[config.mk]
export PLATFORM = asap7
export DESIGN_NAME = retire_rat
export DESIGN_NICKNAME = d
export VERILOG_FILES = /design/src/rtl/retire_rat_pkg.sv /design/src/rtl/free_list.sv /design/src/rtl/retire_rat.sv
export SDC_FILE = /design/constraint.sdc
export NUM_CORES = 1
export LEC_CHECK = 0
export ABC_AREA = 1
export BUFFER_PORTS_ARGS = -buffer_cell BUFx2_ASAP7_75t_R
export CORE_UTILIZATION = 30
export CORNER = WC
export DETAILED_ROUTE_END_ITERATION = 10
export PLACE_DENSITY = 0.57
export SETUP_SLACK_MARGIN = 40.0
export SLEW_MARGIN = 20
export SYNTH_ARGS = -nofsm -noshare
export SYNTH_HDL_FRONTEND = slang
export SYNTH_SLANG_ARGS = --single-unit
[constraint.sdc]
# times in ps, capacitances in fF
create_clock -name clk -period 3910 [get_ports clk]
set_input_delay 586.5 -clock clk [delete_from_list [all_inputs] [get_ports clk]]
set_output_delay 586.5 -clock clk [all_outputs]
set_load 1 [all_outputs]
[src/rtl/retire_rat_pkg.sv]
// Shared sizing parameters and the retirement commit-port type.
// The free-list capacity is whatever physical space the architectural map does not occupy.
package params;
  localparam int P_WIDTH    = 6;
  localparam int A_REG_SIZE = 32;
  localparam int FL_DEPTH   = 2**P_WIDTH - A_REG_SIZE;
endpackage

package rv32i_types;
  import params::*;

  typedef struct packed {
    logic               valid;
    logic [4:0]         rd;
    logic [P_WIDTH-1:0] pd;
  } commit_t;
endpackage

[src/rtl/free_list.sv]
// Circular free list of physical registers. Head entry and occupancy are combinational from registers.
// Push and pop land on the next edge. Flush refills the list to full, and a push into a full list is dropped.
module free_list #(
  parameter int P_WIDTH    = params::P_WIDTH,
  parameter int A_REG_SIZE = params::A_REG_SIZE,
  parameter int DEPTH      = 2**P_WIDTH - A_REG_SIZE
) (
  input  logic               clk,
  input  logic               rst,
  input  logic               push,
  input  logic [P_WIDTH-1:0] push_pd,
  input  logic               pop,
  input  logic               flush,
  output logic [P_WIDTH-1:0] head_pd,
  output logic               ok,
  output logic [P_WIDTH:0]   count
);
  localparam int IDX_W = (DEPTH > 1) ? $clog2(DEPTH) : 1;
  localparam int CW    = P_WIDTH + 1;

  typedef struct packed {
    logic             wrap;
    logic [IDX_W-1:0] idx;
  } ptr_t;

  ptr_t               head, tail, tail_next;
  logic [P_WIDTH-1:0] fl [DEPTH];
  logic               empty, full, push_en, pop_en;

  function automatic ptr_t inc(input ptr_t p);
    ptr_t r;
    r = p;
    if (p.idx == IDX_W'(DEPTH - 1)) begin
      r.idx  = '0;
      r.wrap = ~p.wrap;
    end else begin
      r.idx = p.idx + 1'b1;
    end
    return r;
  endfunction

  assign empty     = (head == tail);
  assign full      = (head.idx == tail.idx) && (head.wrap != tail.wrap);
  assign push_en   = push && !full;
  assign pop_en    = pop && !empty && !flush;
  assign tail_next = push_en ? inc(tail) : tail;

  assign head_pd = fl[head.idx];
  assign ok      = !empty;

  // Index arithmetic by hand so a non-power-of-two depth still counts correctly.
  always_comb begin
    if (tail.wrap == head.wrap)
      count = CW'(tail.idx) - CW'(head.idx);
    else
      count = CW'(DEPTH) + CW'(tail.idx) - CW'(head.idx);
  end

  always_ff @(posedge clk or posedge rst) begin
    if (rst) begin
      for (int k = 0; k < DEPTH; k++)
        fl[k] <= P_WIDTH'(A_REG_SIZE + k);
      head <= '{wrap: 1'b0, idx: '0};
      tail <= '{wrap: 1'b1, idx: '0};
    end else begin
      if (push_en)
        fl[tail.idx] <= push_pd;
      tail <= tail_next;
      // Flush reclaims every slot behind the tail, including the one just pushed.
      if (flush)
        head <= '{wrap: ~tail_next.wrap, idx: tail_next.idx};
      else if (pop_en)
        head <= inc(head);
    end
  end

  a_no_push_full: assert property (@(posedge clk) disable iff (rst) !(push && full))
    else $error("free_list: push into a full list");
endmodule

[src/rtl/retire_rat.sv]
// Retirement RAT: committed arch->phys map and the physical free list. Map and alloc head are zero-latency.
// Updates appear after one edge. Alloc is only honoured while alloc_ok is high.
module retire_rat
  import rv32i_types::*;
#(
  parameter int P_WIDTH    = params::P_WIDTH,
  parameter int A_REG_SIZE = params::A_REG_SIZE
) (
  input  logic               clk,
  input  logic               rst,
  input  logic               commit_valid,
  input  logic [4:0]         commit_rd,
  input  logic [P_WIDTH-1:0] commit_pd,
  input  logic               flush,
  input  logic               alloc_req,
  output logic [P_WIDTH-1:0] alloc_pd,
  output logic               alloc_ok,
  output logic [P_WIDTH-1:0] RRAT [A_REG_SIZE],
  output logic [P_WIDTH:0]   free_count
);
  localparam int FL_DEPTH = 2**P_WIDTH - A_REG_SIZE;

  commit_t            cm;
  logic               commit_en;
  logic [P_WIDTH-1:0] old_pd;
  logic [P_WIDTH-1:0] rrat      [A_REG_SIZE];
  logic [P_WIDTH-1:0] rrat_next [A_REG_SIZE];

  assign cm        = '{valid: commit_valid, rd: commit_rd, pd: commit_pd};
  assign commit_en = cm.valid && (cm.rd != '0) && !rst;
  assign old_pd    = rrat[cm.rd];

  // The exported map includes this cycle's commit so a coincident flush restores it.
  always_comb begin
    rrat_next = rrat;
    if (commit_en)
      rrat_next[cm.rd] = cm.pd;
  end

  assign RRAT = rrat_next;

  always_ff @(posedge clk or posedge rst) begin
    if (rst) begin
      for (int i = 0; i < A_REG_SIZE; i++)
        rrat[i] <= P_WIDTH'(i);
    end else if (commit_en) begin
      rrat[cm.rd] <= cm.pd;
    end
  end

  free_list #(
    .P_WIDTH    (P_WIDTH),
    .A_REG_SIZE (A_REG_SIZE),
    .DEPTH      (FL_DEPTH)
  ) u_free_list (
    .clk     (clk),
    .rst     (rst),
    .push    (commit_en),
    .push_pd (old_pd),
    .pop     (alloc_req),
    .flush   (flush),
    .head_pd (alloc_pd),
    .ok      (alloc_ok),
    .count   (free_count)
  );
endmodule

Word level (Yosys, flattened, before mapping)
Cells that the tools add are included.
- add/subtract/negate cells: 5
- $lt $le $gt $ge: 5
- eq/ne operators: 6
- mux-type cells: 21
- bitwise gates (word level): 6
- reduce and logical (&&, ||, !) cells: 16
- operators by type and width (kind ; count):
    $bwmux W192 ; 2
    $mux W192 ; 1
    $bmux W6 S5 ; 2
    $demux W6 S5 ; 2
    $mux W6 ; 9
    $ge A6 B6 Y1 const B ; 3
    $not A5 Y6 ; 3
    $lt A6 B1 Y1 const B ; 2
    $add A5 B1 Y5 const B ; 2
    $eq A5 B5 Y1 const B ; 2
    $mux W5 ; 2
    $logic_and A1 B1 Y1 ; 8
    $add A6 B5 Y7 const A ; 1
    $mux W7 ; 1
    $sub A7 B5 Y7 ; 1
    $eq A6 B6 Y1 ; 1
    $sub A5 B5 Y6 ; 1
    $eq A5 B5 Y1 ; 1
    $reduce_bool A5 Y1 ; 1
    $logic_not A1 Y1 ; 4
    $reduce_bool A2 Y1 ; 2
    $not A1 Y1 ; 3
    $mux W1 ; 2
    $reduce_and A2 Y1 ; 1
    other kinds (2) ; 2
- register bits: 396
- input bits: 16
- logic and storage cells: 127

Depth between registers and ports, before layout
Gate-level depths: netlist of run 1.
- depth after elaboration: 7
- gate-level depth with buffers: 12
- depth with buffers taken out: 9

Modules after synthesis
A second synthesis of run 1 with hierarchy kept.
- cell total of the unflattened synthesis: 2800
- area total of the unflattened synthesis: 377.053 sq um
- by module, submodules not included (module ; instances ; cells an instance ; area each (sq um)):
    free_list ; 1 ; 1510 ; 207.211
    retire_rat ; 1 ; 1290 ; 169.842

Worst setup path before layout of run 1
No wires, ideal clock.
- kind: input -> output
- from: input port rst
- to: output port RRAT[110] (netlist bit)
- arrival: 3562.7 ps
- path slack: -239.2 ps
- stages on the path: 8
- path through: INVx1 AND2x2 OAI21x1 OR2x2 NOR2x1 BUFx2 NOR2x1 AO21x1
- RTL lines (what ; RTL line ; RTL):
    start, declared ; retire_rat.sv:10 ; input logic rst,
    end, declared ; retire_rat.sv:18 ; output logic [P_WIDTH-1:0] RRAT [A_REG_SIZE],

==> impl_results.md, run 1 <==
- Number of global-route vias before repair: 20,400
- WP data required: 3324 ps
- DRT iter0 DRCs: 474
- Core Box Area: 1100 um2
- WL final: 9.08 mm
- Critical Path, Cell by Cell: BUFx2 -> NOR2x2 -> INVx3 -> OAI21x1 -> OR2x2 -> NOR2x1 -> NOR2x1 -> AO21x1 -> BUFx2
- Site Rows: 123
- Final-stage net count: 2,932
- Post-CTS sizing: 0
- Dpl ws: 2193 ps
- Tmin final: 1724 ps
- M4 Use GR: 0.0283
- Wire length per cell: 2.80 um
- Clock buffer depth: 3
- Leading cell types in the layout, fill and taps excluded: 399 x INVx1, 390 x DFFASRHQNx1, 390 x TIEHIx1, 339 x OAI21x1, 274 x NOR2x1
- Area of the mapped netlist: 333 um2
- H-tree depth: 1
- Leak: 3300 nW
- Worst skew pair latency: 150 ps
- Synth Warn #: 1
- Global Route M3 Usage: 0.174
- Yosys cell types: 31
- Peak supply drop: 0.384 mV
- Fin crit share: 0.441
- Clock Pin Slew Worst Setup and Hold Paths: 23 ps
- Sequential fraction of the synthesis area: 0.444
- Final number of setup-violating endpoints: 0
- Avg Inst Size Synth: 0.136 um2
- Width of the die: 35.3 um
- Slew at the pin closest to its max-slew limit: 248 ps
- Crit path max-delay cell type: NOR2x2
- Die height: 35.3 um
- GP Congestion: 0.568
- # diodes: 0
- Hold Fails Final Rpt: 0
- Synth Register Bits: 390
- Synth Instances: 2,443
- Startpoint types: primary input
- HP Class: reg -> reg
- Initial core utilization: 0.301
- RSZ-0062 raised after global routing: false
- Total gr overflow: 0
- Layout area overhead: 12.7%
- Vias: 23,800
- Post-route DRC: 0
- Worst path bufs/invs: 3
- Max incr delay on CP: 92 ps
- TNS Setup: 0 ps
- WP data arrival: 1138 ps
- Max Cap Viol: 0
- Max Freq: 580 MHz
- TritonRoute pass-1 iters: 4
- IO Count: 222
- Port Buffers: 215
- Root Buffer: BUFx8
- Critical Path Sink Type: output port
- CP delay by family, top: simple AND/OR/NAND/NOR gates
- Maximum number of pins on one net before global-route repair: 84
- M2 Usage GRT: 0.212
- CTS buffer count: 25
- Detail Route Antenna Nets: 0
- Die area: 1250 um2
- Vias/cell: 7.35
- Total Routing Usage GR: 0.0864
- Cts hold-fix bufs: 0
- CTS tree: built
- CP max FO: 20
- First-pass GRT wire length: 13.3 mm
- Relative slew slack: 0.226
- Post-CTS setup buffers: 0
- Leading cell type in the layout, fill and taps excluded: INVx1
- WS Path Type: in -> out
- Status: complete, no violations
- DP Wirelength: 6.29 mm
- Final worst slack: 2186 ps
- Clk_skew: 21.5 ps
- # clock sinks: 390
- Max Slew Vio Count: 0
- Gr busiest metal: M2
- Share of layout cells above drive strength 1: 0.143
- Power Dens Cells: 1110 nW/um2
## through the flow
step	util	std cells	total power, W	cell area, um2	hold WS [ps]
after CTS	0.338	3232	0.000417	373	94.5
after detailed placement	0.328	3187	0.000342	362	94.4
final	0.340	3241	0.000416	375	93.6
after floorplan	-	2837	0.000303	350	92.0
after global placement	0.328	3183	0.000341	362	93.5
after global routing	0.340	3241	0.000434	375	96.9
## Yosys cell counts, drive strengths merged
library cell	number	area share
AOI22	91	0.040
AOI211	30	0.016
XNOR2	7	0.0034
TIELO	1	0.00013
AOI21	174	0.061
NAND2	70	0.019
INV	404	0.053
XOR2	12	0.0058
BUF	221	0.050
NAND3	1	0.00048
AND2	14	0.0037
NOR3	1	0.00048
OAI22	1	0.00044
OA21	40	0.012
TIEHI	1	0.00013
OR2	15	0.0039
AND3	46	0.012
DFFASRHQN	390	0.44
MAJ	2	0.00079
AO221	2	0.00088
NOR2	276	0.073
AO21	272	0.071
OR3	32	0.0084
OAI21	339	0.12
FA	1	0.00061
## cell type report
cell class | count | area, um2
Inverter | 404 | 17.8
Clock inverter | 3 | 0.860
Tie cell | 396 | 17.3
Tap cell | 308 | 8.98
Timing Repair Buffer | 272 | 22.1
Sequential cell | 390 | 148
Multi-Input combinational cell | 1426 | 150
Clock buffer | 42 | 9.62
Fill cell | 5421 | 730
## power by group
group	total (W)	internal (W)	switching (W)
sequential	0.000137	0.000120	0.0000168
clock	0.0000751	0.0000403	0.0000346
combinational	0.000204	0.0000799	0.000121
## flip-flops by register name (all words and copies together), names as in the netlist
name              count
u_free_list.tail      6
u_free_list.fl      192
rrat                186
u_free_list.head      6
## metal layers
layer	routed length, um	up-vias
M2	3550	13900
M4	975	126
M6	1	0
M3	4420	1406
M7	0	-
M5	140	2
M1	-	8421
## kinds of logic after synthesis
logic type / Yosys count / share of synthesized area
other: 2 / 0.000263
and+or+nand+nor: 455 / 0.121
adders and majority gates: 3 / 0.00140
DFF: 390 / 0.444
xor gates and xnor gates: 19 / 0.00916
buffers and inverters: 625 / 0.103
AOI/OAI and AO/OA: 949 / 0.320
## worst min-delay path, cell delays in order, from the launching register on
cell and delay, ps:
DFFASRHQNx1 78, INVx1 17, OAI21x1 13, OAI21x1 10
## path summary, 6_finish.rpt
check	start	to	slack, ps	cells past startpoint
max reg2reg	u_free_list.head[1]$_DFFE_PP0P_	u_free_list.fl[159]$_DFFE_PP0P_	3081	10
min in group asynchronous	rst	rrat[178]$_DFF_PP0_	465	2
max in group asynchronous	rst	rrat[96]$_DFF_PP1_	3002	4
min reg2reg	u_free_list.fl[63]$_DFFE_PP0P_	u_free_list.fl[63]$_DFFE_PP0P_	94	3
min	u_free_list.fl[63]$_DFFE_PP0P_	u_free_list.fl[63]$_DFFE_PP0P_	94	3
max	commit_rd[1]	RRAT[131]	2186	9
Power figures use the tool's default switching activity.
==> run 2, diff against run 1 <==
--- a/config.mk
+++ b/config.mk
@@ -10,7 +10,7 @@
 export CORE_UTILIZATION = 30
 export CORNER = WC
 export DETAILED_ROUTE_END_ITERATION = 10
-export PLACE_DENSITY = 0.57
+export PLACE_DENSITY = 0.55
 export SETUP_SLACK_MARGIN = 40.0
 export SLEW_MARGIN = 20
 export SYNTH_ARGS = -nofsm -noshare
==> constraint.sdc (replaced) <==
# times in ps, capacitances in fF
create_clock -name clk -period 1600 [get_ports clk]
set_input_delay 240 -clock clk [delete_from_list [all_inputs] [get_ports clk]]
set_output_delay 240 -clock clk [all_outputs]
set_load 1 [all_outputs]
==> impl_results.md, run 2 (synthesis results as in run 1) <==
- Status: complete, no violations
- Hold Startpoint: u_free_list.fl[88]$_DFFE_PP1P_
- Final number of setup-violating endpoints: 0
- Tmin final: 1137 ps
- Clk_skew: 22.3 ps
- R2r worst-path depth: 10
- Critical Path Sink Type: output port
- Setup slack on the worst flop-to-flop path: 760 ps
- Root Buffer: BUFx8
- DRT iter0 DRCs: 428
- Final worst slack: 463 ps
- Power Dens Cells: 2710 nW/um2
- GP Congestion: 0.563
- DP Wirelength: 6.35 mm
- CTS buffer count: 26
- CTS tree: built
- Peak supply drop: 0.980 mV
- RR Startpoint: u_free_list.head[2]$_DFFE_PP0P_
- Max Freq: 880 MHz
- Dpl ws: 564 ps
- WS Path Type: reg -> out
- Critical Path, Cell by Cell: INVx3 -> BUFx12f -> BUFx12 -> BUFx2 -> AND3x1 -> AOI211x1 -> NAND2x1 -> AOI21x1 -> OAI21x1 -> NAND2x1 -> BUFx2
- Post-CTS sizing: 0
- WL final: 9.21 mm
- Sequential cell area: 148 um2
- Total Routing Usage GR: 0.0874
- CP max FO: 33
- TritonRoute pass-1 iters: 4
- Max incr delay on CP: 169 ps
- Largest register by flop count: u_free_list.fl
- Leading cell types in the layout, fill and taps excluded: 399 x INVx1, 390 x DFFASRHQNx1, 390 x TIEHIx1, 339 x OAI21x1, 274 x NOR2x1
- Fillers: 5,374
- Die height: 35.3 um
- Site Rows: 123
- Maximum number of pins on one net before global-route repair: 67
- WP data arrival: 897 ps
- Core Box Area: 1100 um2
- Final-stage net count: 2,938
- Layout area overhead: 13.0%
- Number of global-route vias before repair: 20,600
- Clock buffer depth: 3
- Port Buffers: 215
- Detail Route Antenna Nets: 0
- Slew at the pin closest to its max-slew limit: 246 ps
- Top Registers: u_free_list.fl (192), rrat (186)
- Fin crit share: 0.711
- Final core occ: 0.340
- Share of layout cells above drive strength 1: 0.145
- Clock Pin Slew Worst Setup and Hold Paths: 23 ps
- H-tree depth: 1
- Leak: 3320 nW
- IO Count: 222
- # clock sinks: 390
- RSZ-0062 raised after global routing: false
- Startpoint types: flip-flop
- Crit path max-delay cell type: DFFASRHQNx1
- Max Slew Vio Count: 0
- Die area: 1250 um2
- Post-route DRC: 0
- Post-CTS setup buffers: 0
- Vias/cell: 7.34
- Vias: 23,900
- Leading cell type in the layout, fill and taps excluded: INVx1
- Wire length per cell: 2.83 um
- Cts hold-fix bufs: 0
- Worst skew pair latency: 151 ps
- Hold EP: u_free_list.fl[88]$_DFFE_PP1P_
- Area of the multi-input gates: 150 um2
- Hold Path Cell Cnt: 3
- Crit Reg-Reg Endpoint: u_free_list.fl[175]$_DFFE_PP1P_
- Width of the die: 35.3 um
- Max Cap Viol: 0
- Hold Fails Final Rpt: 0
- Relative slew slack: 0.232
- Initial core utilization: 0.301
- TNS Setup: 0 ps
- Max reg flops: 192
- WP data required: 1360 ps
- First-pass GRT wire length: 13.3 mm
- HP Class: reg -> reg
- # diodes: 0
- Total gr overflow: 0
## run 2: changes by cell type in the layout (fill, tap and decap cells not counted), sizes merged
cell / previous run / this run
INV: 405 / 413
## run 2: worst max path at each step
stage | startpoint | to | slack (ps)
2_1_floorplan | rst | RRAT[110] | 154
3_3_place_gp | commit_rd[0] | RRAT[181] | 560
3_5_place_dp | commit_rd[0] | RRAT[183] | 564
4_1_cts | u_free_list.head[1]$_DFFE_PP0P_ | alloc_pd[3] | 447
5_1_grt | u_free_list.head[1]$_DFFE_PP0P_ | alloc_pd[3] | 434
6_report | u_free_list.head[1]$_DFFE_PP0P_ | alloc_pd[3] | 463
## run 2: per-stage QoR
| stage | cells | total power, W | instance area [um2] | hold WS, ps |
|---|---|---|---|---|
| global placement | 3185 | 0.000830 | 362 | 93.5 |
| CTS | 3237 | 0.00102 | 374 | 94.2 |
| finish | 3249 | 0.00102 | 376 | 93.6 |
| global route | 3249 | 0.00106 | 376 | 96.9 |
| detailed placement | 3189 | 0.000831 | 363 | 94.5 |
| floorplan | 2837 | 0.000733 | 350 | 92.0 |
## run 2: power breakdown
part / total [W] / internal, W / switching, W
registers: 0.000335 / 0.000292 / 0.0000423
logic: 0.000493 / 0.000195 / 0.000295
clock network: 0.000190 / 0.000101 / 0.0000890
total: 0.00102 / 0.000588 / 0.000427
## run 2: cell type report
class	instances	share of cell area
clock buffers	37	0.0251
clock inverters	11	0.00426
inverters	404	0.0477
multi-input cells	1426	0.400
flip-flops and latches	390	0.393
well taps	308	0.0239
tie cells	396	0.0461
repair buffers	277	0.0597
## run 2: worst max-delay path: cells and delay by family (launching register included)
family / cells / cell delay, ps
compound gates: 3 / 86
simple gates: 3 / 145
buf+inv: 5 / 313
flops: 1 / 169
## run 2: per-layer routing
metal | up-vias | GRT usage | wire, um
M1 | 8435 | - | -
M2 | 13900 | 0.214 | 3670
M3 | 1359 | 0.175 | 4460
M4 | 144 | 0.0264 | 893
M5 | 2 | 0.0112 | 191
M6 | 0 | 0 | 0
M7 | - | 0 | 0
==> run 3, diff against run 2 <==
--- a/config.mk
+++ b/config.mk
@@ -5,12 +5,12 @@
 export SDC_FILE = /design/constraint.sdc
 export NUM_CORES = 1
 export LEC_CHECK = 0
-export ABC_AREA = 1
+export ABC_AREA = 0
 export BUFFER_PORTS_ARGS = -buffer_cell BUFx2_ASAP7_75t_R
 export CORE_UTILIZATION = 30
 export CORNER = WC
 export DETAILED_ROUTE_END_ITERATION = 10
-export PLACE_DENSITY = 0.55
+export PLACE_DENSITY = 0.57
 export SETUP_SLACK_MARGIN = 40.0
 export SLEW_MARGIN = 20
 export SYNTH_ARGS = -nofsm -noshare
==> constraint.sdc (replaced) <==
# times in ps, capacitances in fF
create_clock -name clk -period 1045 [get_ports clk]
set_input_delay 156.75 -clock clk [delete_from_list [all_inputs] [get_ports clk]]
set_output_delay 156.75 -clock clk [all_outputs]
set_load 1 [all_outputs]
==> impl_results.md, run 3 <==
- Most common cell in the netlist: DFFASRHQNx1
- Sequential fraction of the synthesis area: 0.480
- Post-route DRC: 0
- Final worst slack: 76.8 ps
- Share of layout cells above drive strength 1: 0.310
- Max reg flops: 192
- CP max FO: 76
- Site Rows: 118
- Clock Pin Slew Worst Setup and Hold Paths: 25 ps
- Final number of setup-violating endpoints: 0
- Fraction of registers with async set/reset: 1.00
- Yosys cell types: 42
- Synth Warn #: 1
- Leak: 3230 nW
- Die height: 34.0 um
- WP data required: 888 ps
- Worst setup path endpoint: alloc_pd[5]
- Worst skew pair latency: 146 ps
- Crit path max-delay cell type: BUFx3
- Vias: 22,300
- Commonest cells post-synth: 390 x DFFASRHQNx1, 357 x NAND2x1, 237 x OA21x2, 217 x AO21x1, 166 x NOR2x1
- Total Routing Usage GR: 0.0843
- Main synth FF type: DFFASRHQNx1
- WS Path Type: reg -> out
- Top Registers: u_free_list.fl (192), rrat (186)
- # diodes: 0
- H-tree depth: 1
- Wire length per cell: 2.90 um
- Status: complete, no violations
- HP Class: in -> async
- Total gr overflow: 0
- Critical Path Sink Type: output port
- Leading cell types in the layout, fill and taps excluded: 390 x DFFASRHQNx1, 390 x TIEHIx1, 357 x NAND2x1, 237 x OA21x2, 232 x BUFx2
- Max Slew Vio Count: 0
- Area contributors post-synth: DFFASRHQNx1 48%, NAND2x1 10%, OA21x2 7.9%
- Crit Reg-Reg Endpoint: u_free_list.fl[163]$_DFFE_PP0P_
- Port Buffers: 215
- GP Congestion: 0.579
- RSZ-0062 raised after global routing: false
- First-pass GRT wire length: 12.3 mm
- Post-CTS setup buffers: 0
- Clock buffer depth: 3
- Avg Inst Size Synth: 0.147 um2
- Maximum number of pins on one net before global-route repair: 80
- Detail Route Antenna Nets: 0
- Startpoint types: flip-flop
- Vias/cell: 7.71
- Clk_skew: 19.2 ps
- Top cell type's share of synthesized area: 0.480
- Root Buffer: BUFx8
- Largest register by flop count: u_free_list.fl
- CTS tree: built
- Peak supply drop: 2.01 mV
- WHS: 48.8 ps
- TNS Setup: 0 ps
- Hold Fails Final Rpt: 0
- WP data arrival: 811 ps
- Fillers: 4,729
- Max Cap Viol: 0
- Crit. Startpoint: u_free_list.head[0]$_DFFE_PP0P_
- Final-stage net count: 2,601
- Synth area leader: DFFASRHQNx1
- Number of global-route vias before repair: 19,400
- RR Startpoint: u_free_list.head[0]$_DFFE_PP0P_
- Max incr delay on CP: 124 ps
- IO Count: 222
- Max Freq: 1030 MHz
- Die area: 1160 um2
- Core Box Area: 1020 um2
- R2r worst-path depth: 7
- WL final: 8.40 mm
- Tmin final: 968 ps
- Setup slack on the worst flop-to-flop path: 285 ps
- Slew at the pin closest to its max-slew limit: 248 ps
- Dpl ws: 150 ps
- Area of the mapped netlist: 308 um2
- Synth Instances: 2,099
- Area of the multi-input gates: 140 um2
- DRT iter0 DRCs: 566
- Power Dens Cells: 4200 nW/um2
- # clock sinks: 390
- Critical Path, Cell by Cell: BUFx5 -> BUFx3 -> OR2x2 -> OA211x2 -> AOI211x1 -> OA33x2 -> AO21x1 -> BUFx2
- Relative slew slack: 0.224
- DP Wirelength: 5.85 mm
- Synth Register Bits: 390
- Sequential cell area: 148 um2
- CTS buffer count: 25
- Fin crit share: 0.927
- Layout area overhead: 13.2%
- TritonRoute pass-1 iters: 4
- Initial core utilization: 0.302
- Width of the die: 34.0 um
==> run 3: power breakdown <==
part / internal (W) / total, W / switching [W] / leakage [nW]
Sequential: 0.000493 / 0.000583 / 0.0000890 / 1110
Combinational: 0.000321 / 0.000606 / 0.000283 / 1910
Clock: 0.000138 / 0.000274 / 0.000136 / 207
Total: 0.000952 / 0.00146 / 0.000508 / 3230
==> run 3: worst min path at each step <==
stage	start	to	cells past startpoint
final	rst	rrat[1]$_DFF_PP1_	2
after global routing	rst	rrat[174]$_DFF_PP0_	2
after CTS	rst	rrat[2]$_DFF_PP1_	2
after detailed placement	u_free_list.fl[27]$_DFFE_PP1P_	u_free_list.fl[27]$_DFFE_PP1P_	2
after global placement	u_free_list.fl[162]$_DFFE_PP0P_	u_free_list.fl[162]$_DFFE_PP0P_	2
after floorplan	u_free_list.fl[132]$_DFFE_PP1P_	u_free_list.fl[132]$_DFFE_PP1P_	2
==> run 3: logic make-up (layout without fill, tap and decap cells) <==
| group | after synthesis | in the layout | synth area share |
|---|---|---|---|
| AO/OA/AOI/OAI | 660 | 660 | 0.226 |
| XOR/XNOR | 18 | 18 | 0.00942 |
| adder cells (fa/ha/maj) | 5 | 5 | 0.00237 |
| buffers and inverters | 277 | 387 | 0.0652 |
| flip-flops | 390 | 390 | 0.480 |
| other | 2 | 396 | 0.000284 |
| AND/OR/NAND/NOR | 747 | 747 | 0.217 |
==> run 3: per-layer routing <==
layer / global-route usage / up-vias / wire length, um / share of wire
M3: 0.168 / 1592 / 4060 / 0.48
M4: 0.0269 / 147 / 990 / 0.12
M2: 0.208 / 12900 / 3220 / 0.38
M6: 0 / 0 / 0 / 0
M7: 0 / - / 0 / 0
M1: - / 7667 / - / -
M5: 0.00904 / 0 / 128 / 0.015
==> run 3: worst max-delay path, delay by kind of cell, from the launching register on <==
family          cells  cell delay (ps)
compound gates      4              182
simple gates        1               58
buf+inv             3              274
flops               1              106
==> run 3: final cells by class <==
cell class	instances	share of cell area
Clock buffer	29	0.0236
Clock inverter	17	0.00552
Inverter	93	0.0134
Multi-Input combinational cell	1430	0.402
Sequential cell	390	0.424
Tap cell	296	0.0248
Tie cell	396	0.0497
Timing Repair Buffer	248	0.0572
==> run 3: metrics by stage <==
step,instance area (um2),std cells,power (W),utilization
after floorplan,325,2493,0.00106,-
after detailed placement,337,2847,0.00119,0.330
after global routing,349,2899,0.00151,0.342
after CTS,347,2893,0.00146,0.340
after global placement,337,2847,0.00118,0.330
final,349,2899,0.00146,0.342
==> run 3: timing repair <==
item	CTS	global route
hold buffers	0	0
hold endpoints to repair	0	0
resized for setup	0	1
endpoints found under the setup margin	0	6
